$ cat config.mk
export PLATFORM = asap7
export DESIGN_NAME = stack_host_ctrl_flat
export DESIGN_NICKNAME = d
export VERILOG_FILES = /design/src/rtl/stack_pkg.sv /design/src/rtl/stack_host_ctrl_if.sv /design/src/rtl/stack_occ_cnt.sv /design/src/rtl/stack_host_ctrl.sv /design/src/flat_wrapper.sv
export SDC_FILE = /design/constraint.sdc
export NUM_CORES = 1
export LEC_CHECK = 0
export BUFFER_PORTS_ARGS = -buffer_cell BUFx2_ASAP7_75t_R
export CAP_MARGIN = 20
export CORE_ASPECT_RATIO = 0.75
export CORE_MARGIN = 2
export CORE_UTILIZATION = 44
export CORNER = BC
export DETAILED_ROUTE_END_ITERATION = 6
export PLACE_DENSITY = 0.73
export RECOVER_POWER = 100
export SLEW_MARGIN = 20
export SYNTH_ARGS = -nofsm -noshare
export SYNTH_HDL_FRONTEND = slang
export SYNTH_SLANG_ARGS = --single-unit
$ cat constraint.sdc
# times in ps, capacitances in fF
create_clock -name clk -period 310 [get_ports clk]
set_input_delay 46.5 -clock clk [delete_from_list [all_inputs] [get_ports clk]]
set_output_delay 46.5 -clock clk [all_outputs]
set_load 0.5 [all_outputs]
$ cat src/rtl/stack_pkg.sv
// rtl/stack_pkg.sv - shared constants, word type and FSM states for the stack host controller
package stack_pkg;

    localparam int DATA_W = 12;
    localparam int DEPTH  = 8;
    localparam int CNT_W  = 4;

    typedef logic [DATA_W-1:0] word_t;

    typedef enum logic [2:0] {
        IDLE,
        PUSH,
        POP,
        POP_WAIT,
        RESP
    } state_t;

endpackage

$ cat src/rtl/stack_host_ctrl_if.sv
// rtl/stack_host_ctrl_if.sv - datapath-side write stream, pop request and response port
interface stack_host_ctrl_if;
    import stack_pkg::*;

    logic  wr_valid;
    logic  wr_ready;
    word_t wr_data;
    logic  rd_req;
    logic  rd_valid;
    logic  rd_ready;
    word_t rd_data;
    logic  rd_err;

    modport master (
        output wr_valid, wr_data, rd_req, rd_ready,
        input  wr_ready, rd_valid, rd_data, rd_err
    );

    modport slave (
        input  wr_valid, wr_data, rd_req, rd_ready,
        output wr_ready, rd_valid, rd_data, rd_err
    );

endinterface

$ cat src/rtl/stack_occ_cnt.sv
// rtl/stack_occ_cnt.sv - bounded up/down shadow occupancy counter with empty/full compares
module stack_occ_cnt
    import stack_pkg::*;
(
    input  logic             clk,
    input  logic             reset,
    input  logic             inc,
    input  logic             dec,
    output logic [CNT_W-1:0] occ,
    output logic             empty,
    output logic             full
);

    assign empty = (occ == '0);
    assign full  = (occ == CNT_W'(DEPTH));

    always_ff @(posedge clk) begin
        if (reset) begin
            occ <= '0;
        end else if (inc && !dec && !full) begin
            occ <= occ + 1'b1;
        end else if (dec && !inc && !empty) begin
            occ <= occ - 1'b1;
        end
    end

endmodule

$ cat src/rtl/stack_host_ctrl.sv
// rtl/stack_host_ctrl.sv - turns write/pop requests into one-cycle stack commands and returns popped words
module stack_host_ctrl
    import stack_pkg::*;
#(
    parameter int POP_LAT = 1
) (
    input  logic              clk,
    input  logic              reset,
    stack_host_ctrl_if.slave  host,
    output logic              PushEnbl,
    output logic              PopEnbl,
    output word_t             PushDataIn,
    input  word_t             PopDataOut,
    input  logic              STACK_FULL,
    output logic [CNT_W-1:0]  occ,
    output logic              empty,
    output logic              sync_err
);

    localparam logic [1:0] WAIT_INIT = 2'(POP_LAT - 1);

    state_t     state;
    state_t     state_nxt;
    logic [1:0] wait_cnt;
    logic       full;
    logic       pop_go;
    logic       pop_rej;
    logic       push_go;
    logic       wr_ready;
    logic       capture;
    logic       resp_done;
    logic       rd_valid;
    logic       rd_err;
    word_t      rd_data;

    stack_occ_cnt u_occ (
        .clk   (clk),
        .reset (reset),
        .inc   (push_go),
        .dec   (pop_go),
        .occ   (occ),
        .empty (empty),
        .full  (full)
    );

    always_ff @(posedge clk) begin
        if (reset) begin
            state <= IDLE;
        end else begin
            state <= state_nxt;
        end
    end

    always_comb begin
        state_nxt = state;
        case (state)
            IDLE:     if (pop_go) state_nxt = POP;
                      else if (push_go) state_nxt = PUSH;
            PUSH:     state_nxt = IDLE;
            POP:      state_nxt = POP_WAIT;
            POP_WAIT: if (wait_cnt == 2'd0) state_nxt = RESP;
            RESP:     if (resp_done) state_nxt = IDLE;
            default:  state_nxt = IDLE;
        endcase
    end

    // Pop wins arbitration in IDLE; a rejected pop still lets a write through.
    always_comb begin
        pop_go    = (state == IDLE) && host.rd_req && !empty;
        pop_rej   = (state == IDLE) && host.rd_req && empty;
        wr_ready  = (state == IDLE) && !pop_go && !full && !STACK_FULL;
        push_go   = host.wr_valid && wr_ready;
        capture   = (state == POP_WAIT) && (wait_cnt == 2'd0);
        resp_done = (state == RESP) && rd_valid && host.rd_ready;
    end

    always_ff @(posedge clk) begin
        if (reset) begin
            PushEnbl   <= 1'b0;
            PopEnbl    <= 1'b0;
            PushDataIn <= '0;
            wait_cnt   <= 2'd0;
            rd_valid   <= 1'b0;
            rd_data    <= '0;
            rd_err     <= 1'b0;
            sync_err   <= 1'b0;
        end else begin
            PushEnbl <= push_go;
            PopEnbl  <= pop_go;
            rd_err   <= pop_rej;
            if (push_go) begin
                PushDataIn <= host.wr_data;
            end
            if (state == POP) begin
                wait_cnt <= WAIT_INIT;
            end else if ((state == POP_WAIT) && (wait_cnt != 2'd0)) begin
                wait_cnt <= wait_cnt - 2'd1;
            end
            if (capture) begin
                rd_data  <= PopDataOut;
                rd_valid <= 1'b1;
            end else if (resp_done) begin
                rd_valid <= 1'b0;
            end
            // The stack only reports full, so compare it against the shadow count when settled.
            if ((state == IDLE) && (STACK_FULL != full)) begin
                sync_err <= 1'b1;
            end
        end
    end

    assign host.wr_ready = wr_ready;
    assign host.rd_valid = rd_valid;
    assign host.rd_data  = rd_data;
    assign host.rd_err   = rd_err;

endmodule

$ cat src/flat_wrapper.sv
// flat-port wrapper written by rule: the top's interface ports become plain ports
module stack_host_ctrl_flat import stack_pkg::*;
#(
    parameter int POP_LAT = 1
)
  (clk, reset, PushEnbl, PopEnbl, PushDataIn, PopDataOut, STACK_FULL, occ, empty, sync_err, host_wr_valid, host_wr_data, host_rd_req, host_rd_ready, host_wr_ready, host_rd_valid, host_rd_data, host_rd_err);
  stack_host_ctrl_if host_i ();
  input  logic clk;
  input  logic reset;
  output logic PushEnbl;
  output logic PopEnbl;
  output word_t PushDataIn;
  input  word_t PopDataOut;
  input  logic STACK_FULL;
  output logic [CNT_W-1:0] occ;
  output logic empty;
  output logic sync_err;
  input wire logic [$bits(host_i.wr_valid)-1:0] host_wr_valid;
  input wire logic [$bits(host_i.wr_data)-1:0] host_wr_data;
  input wire logic [$bits(host_i.rd_req)-1:0] host_rd_req;
  input wire logic [$bits(host_i.rd_ready)-1:0] host_rd_ready;
  output wire logic [$bits(host_i.wr_ready)-1:0] host_wr_ready;
  output wire logic [$bits(host_i.rd_valid)-1:0] host_rd_valid;
  output wire logic [$bits(host_i.rd_data)-1:0] host_rd_data;
  output wire logic [$bits(host_i.rd_err)-1:0] host_rd_err;
  assign host_i.wr_valid = host_wr_valid;
  assign host_i.wr_data = host_wr_data;
  assign host_i.rd_req = host_rd_req;
  assign host_i.rd_ready = host_rd_ready;
  assign host_wr_ready = host_i.wr_ready;
  assign host_rd_valid = host_i.rd_valid;
  assign host_rd_data = host_i.rd_data;
  assign host_rd_err = host_i.rd_err;
  stack_host_ctrl #(.POP_LAT(POP_LAT)) u_core (.clk(clk), .reset(reset), .host(host_i), .PushEnbl(PushEnbl), .PopEnbl(PopEnbl), .PushDataIn(PushDataIn), .PopDataOut(PopDataOut), .STACK_FULL(STACK_FULL), .occ(occ), .empty(empty), .sync_err(sync_err));
endmodule
==> metrics.md <==
| Metric | Value |
|---|---|
| Number of resized instances in the post-cts repair step | `0` |
| Largest cells by area after synthesis | `DFFHQNx1_ASAP7_75t_R, OA211x2_ASAP7_75t_R, INVx1_ASAP7_75t_R` |
| Wire length of the first global-routing pass | `896 um` |
| Reg-to-reg slack, setup | `50 ps` |
| Total global-route track usage | `5.09%` |
| Total die area | `138 sq um` |
| DRC | `0` |
| Post-synthesis average cell area | `0.124 sq um` |
| Number of buffers added by the clock tree synthesis step | `5` |
| Port Buf Inserts | `64` |
| Setup repair after global routing missed its margin | `false` |
| Worst-case clock skew | `3.58 ps` |
| Finished Layout Cells | `317` |
| Total core area | `57.4 sq um` |
| Worst Setup End Kind | `primary output` |
| Most instantiated cells after synthesis | `INVx1_ASAP7_75t_R, DFFHQNx1_ASAP7_75t_R, OA211x2_ASAP7_75t_R, NAND2x1_ASAP7_75t_R, AND3x1_ASAP7_75t_R` |
| DP Worst Slack | `48.6 ps` |
| GRT Residual Overflow | `0` |
| Vias in the first global route | `1853` |
| Top_reg_cell synth | `DFFHQNx1_ASAP7_75t_R` |
| Average via count per standard cell | `6.28` |
| Number of inserted diodes | `0` |
| Fin. max-slew vios | `0` |
| Number of H-tree branching levels | `2` |
| # clock sinks | `38` |
| Run status | `completed` |
| Overall routed net length | `581 um` |
| Ratio of total power to cell area | `22700 nW/um^2` |
| Register area | `11.1 sq um` |
| Pre-Repair DR Iteration Count | `4` |
| Class of the most critical setup path | `flip-flop to primary output` |
| Dpl hpwl | `446 um` |
| Fill cell instance count of the final layout | `316` |
| Last weighted congestion value of the routability-driven placer | `0.545` |
| Final setup violation count | `0` |
| Starting Density | `45.7%` |
| Clock transition at path regs | `23 ps` |
| Average routed wire per standard cell | `1.83 um` |
| Post-CTS Hold Buffers | `0` |
| Final critical-path share of the clock period | `92.4%` |
| Minimum clock period | `286 ps` |
| Floorplan die height | `10.7 um` |
| Maximum clock frequency | `3.49 GHz` |
| Clock insertion delay at the later pin of the skew report | `39 ps` |
| Net total in the final layout | `299` |
| Via count of the routed design | `1992` |
| Worst min-delay path category | `input pin to flip-flop` |
| Mapped Cells | `211` |
| Hold violation total from the final report | `0` |
| Standard-cell rows | `24` |
| Post-CTS setup buffer count | `0` |
| Layout cell share with drive strength beyond 1 | `43.1%` |
| Crit-path max FO | `20` |
| Horizontal die dimension | `12.9 um` |
| Initial detailed-routing violation count | `48` |
| Total negative setup slack | `0 ps` |
| Yosys top cell area share | `42.3%` |
| Largest area contributor in the netlist | `DFFHQNx1_ASAP7_75t_R` |
| CTS tree | `done` |
| Worst rel slew slack | `50.7%` |
| Worst vdd ir | `0.00566 V` |
| Worst hold slack | `22.2 ps` |
| CP startpoint kind | `flip-flop` |
| Maximum number of pins on one net before global-route repair | `27` |
| Count of distinct cell types in the synthesized netlist | `26` |
| Data required time at the worst endpoint | `264 ps` |
| Leakage | `19.1 nW` |
| Area overhead of the layout relative to synthesis | `21.2%` |
| Final worst setup slack | `23.7 ps` |
| Flop and latch count out of synthesis | `38` |
| Yosys warning count | `1` |
| Mapped cell area | `26.2 sq um` |
| Library cell with the highest instance count after synthesis | `INVx1_ASAP7_75t_R` |
| Residual antenna-violating net count after detailed routing | `0` |
| Placed insts | `309` |
| Post-synthesis net count | `242` |
| Share of flip-flops with an asynchronous set or reset after synthesis | `0%` |
| Top-level I/O count | `65` |
| Clock Root Buffer | `BUFx2_ASAP7_75t_R` |
| Share of synthesized area occupied by flip-flops and latches | `42.3%` |
| Number of buffers on the longest clock path | `2` |
| Critical path arrival | `240 ps` |
| Multi-input combinational cell area | `11.6 sq um` |
| Worst Max-Slew Pin Slew | `158 ps` |
| Reported max-cap violation count | `0` |
## power by group
group / total [mW] / internal (mW) / switching (mW)
sequential: 0.288 / 0.250 / 0.0373
clock: 0.116 / 0.0553 / 0.0611
combinational: 0.316 / 0.161 / 0.155
## layout make-up
cell class / count / share of cell area, %
Clock buffer: 8 / 2.48
Tap cell: 48 / 4.41
Inverter: 46 / 6.33
Sequential cell: 38 / 34.9
Multi-Input combinational cell: 110 / 36.5
Timing Repair Buffer: 67 / 15.4
## registers in the layout, indices dropped and copies added, names as in the netlist
signal / count
u_core.host.rd_err: 1
u_core.PopEnbl: 1
u_core.host.rd_data: 12
u_core.u_occ.occ: 4
u_core.PushEnbl: 1
u_core.state: 3
u_core.host.rd_valid: 1
u_core.PushDataIn: 12
u_core.wait_cnt: 2
u_core.sync_err: 1
## cell families after synthesis
family,share of synthesized area [%]
simple gates,18.4
buf+inv,13.5
fa+ha+maj,0.779
flops,42.3
compound gates,25.1
## worst max-delay path, stage by stage (launching register included)
cell                  delay (ps)
DFFHQNx1_ASAP7_75t_R          64
AND4x1_ASAP7_75t_R            42
OA21x2_ASAP7_75t_R            23
BUFx2_ASAP7_75t_R             31
OA211x2_ASAP7_75t_R           26
BUFx2_ASAP7_75t_R             13
## per-stage QoR
step / utilization (%) / total power, mW / cell area [sq um]
3_3_place_gp: 54.0 / 0.614 / 31.0
2_1_floorplan: - / 0.575 / 26.2
3_5_place_dp: 54.0 / 0.614 / 31.0
5_1_grt: 55.4 / 0.748 / 31.8
4_1_cts: 55.4 / 0.726 / 31.8
6_report: 55.4 / 0.720 / 31.8
## placed cells by master (no fill, tap or decap), drive strengths merged
cell    instances
OR2             1
AND5            2
NAND2          16
AND2            1
AOI211          1
AND3           13
OR3             4
NAND3           2
NOR2            3
OAI21           3
AND4            4
OR4             5
OA21            8
AO221           3
INV            46
AO211           1
DFFHQN         38
OA211          28
AO21           12
AOI21           2
BUF            75
FA              1
## layer usage
layer | wire length (um) | GRT usage [%] | vias to the layer above | share of wire, %
M1 | - | - | 818 | -
M2 | 241 | 11.5 | 1004 | 41
M3 | 230 | 8.41 | 130 | 40
M4 | 64 | 2.60 | 40 | 11
M5 | 45 | 2.69 | 0 | 7.7
M6 | 0 | 0 | 0 | 0
M7 | 0 | 0 | - | 0
## worst paths after layout
path                                    startpoint                          endpoint  depth (start not counted)
setup / recovery  u_core.u_occ.occ[0]$_SDFFE_PP0P_                     host_wr_ready                          5
setup reg to reg  u_core.u_occ.occ[0]$_SDFFE_PP0P_  u_core.u_occ.occ[2]$_SDFFE_PP0P_                          8
hold / removal                               reset      u_core.state[2]$_SDFFE_PP0P_                          2
hold reg to reg    u_core.wait_cnt[1]$_SDFFE_PP0P_   u_core.wait_cnt[1]$_SDFFE_PP0P_                          2
Note: power is estimated with default switching activity, not from simulation.
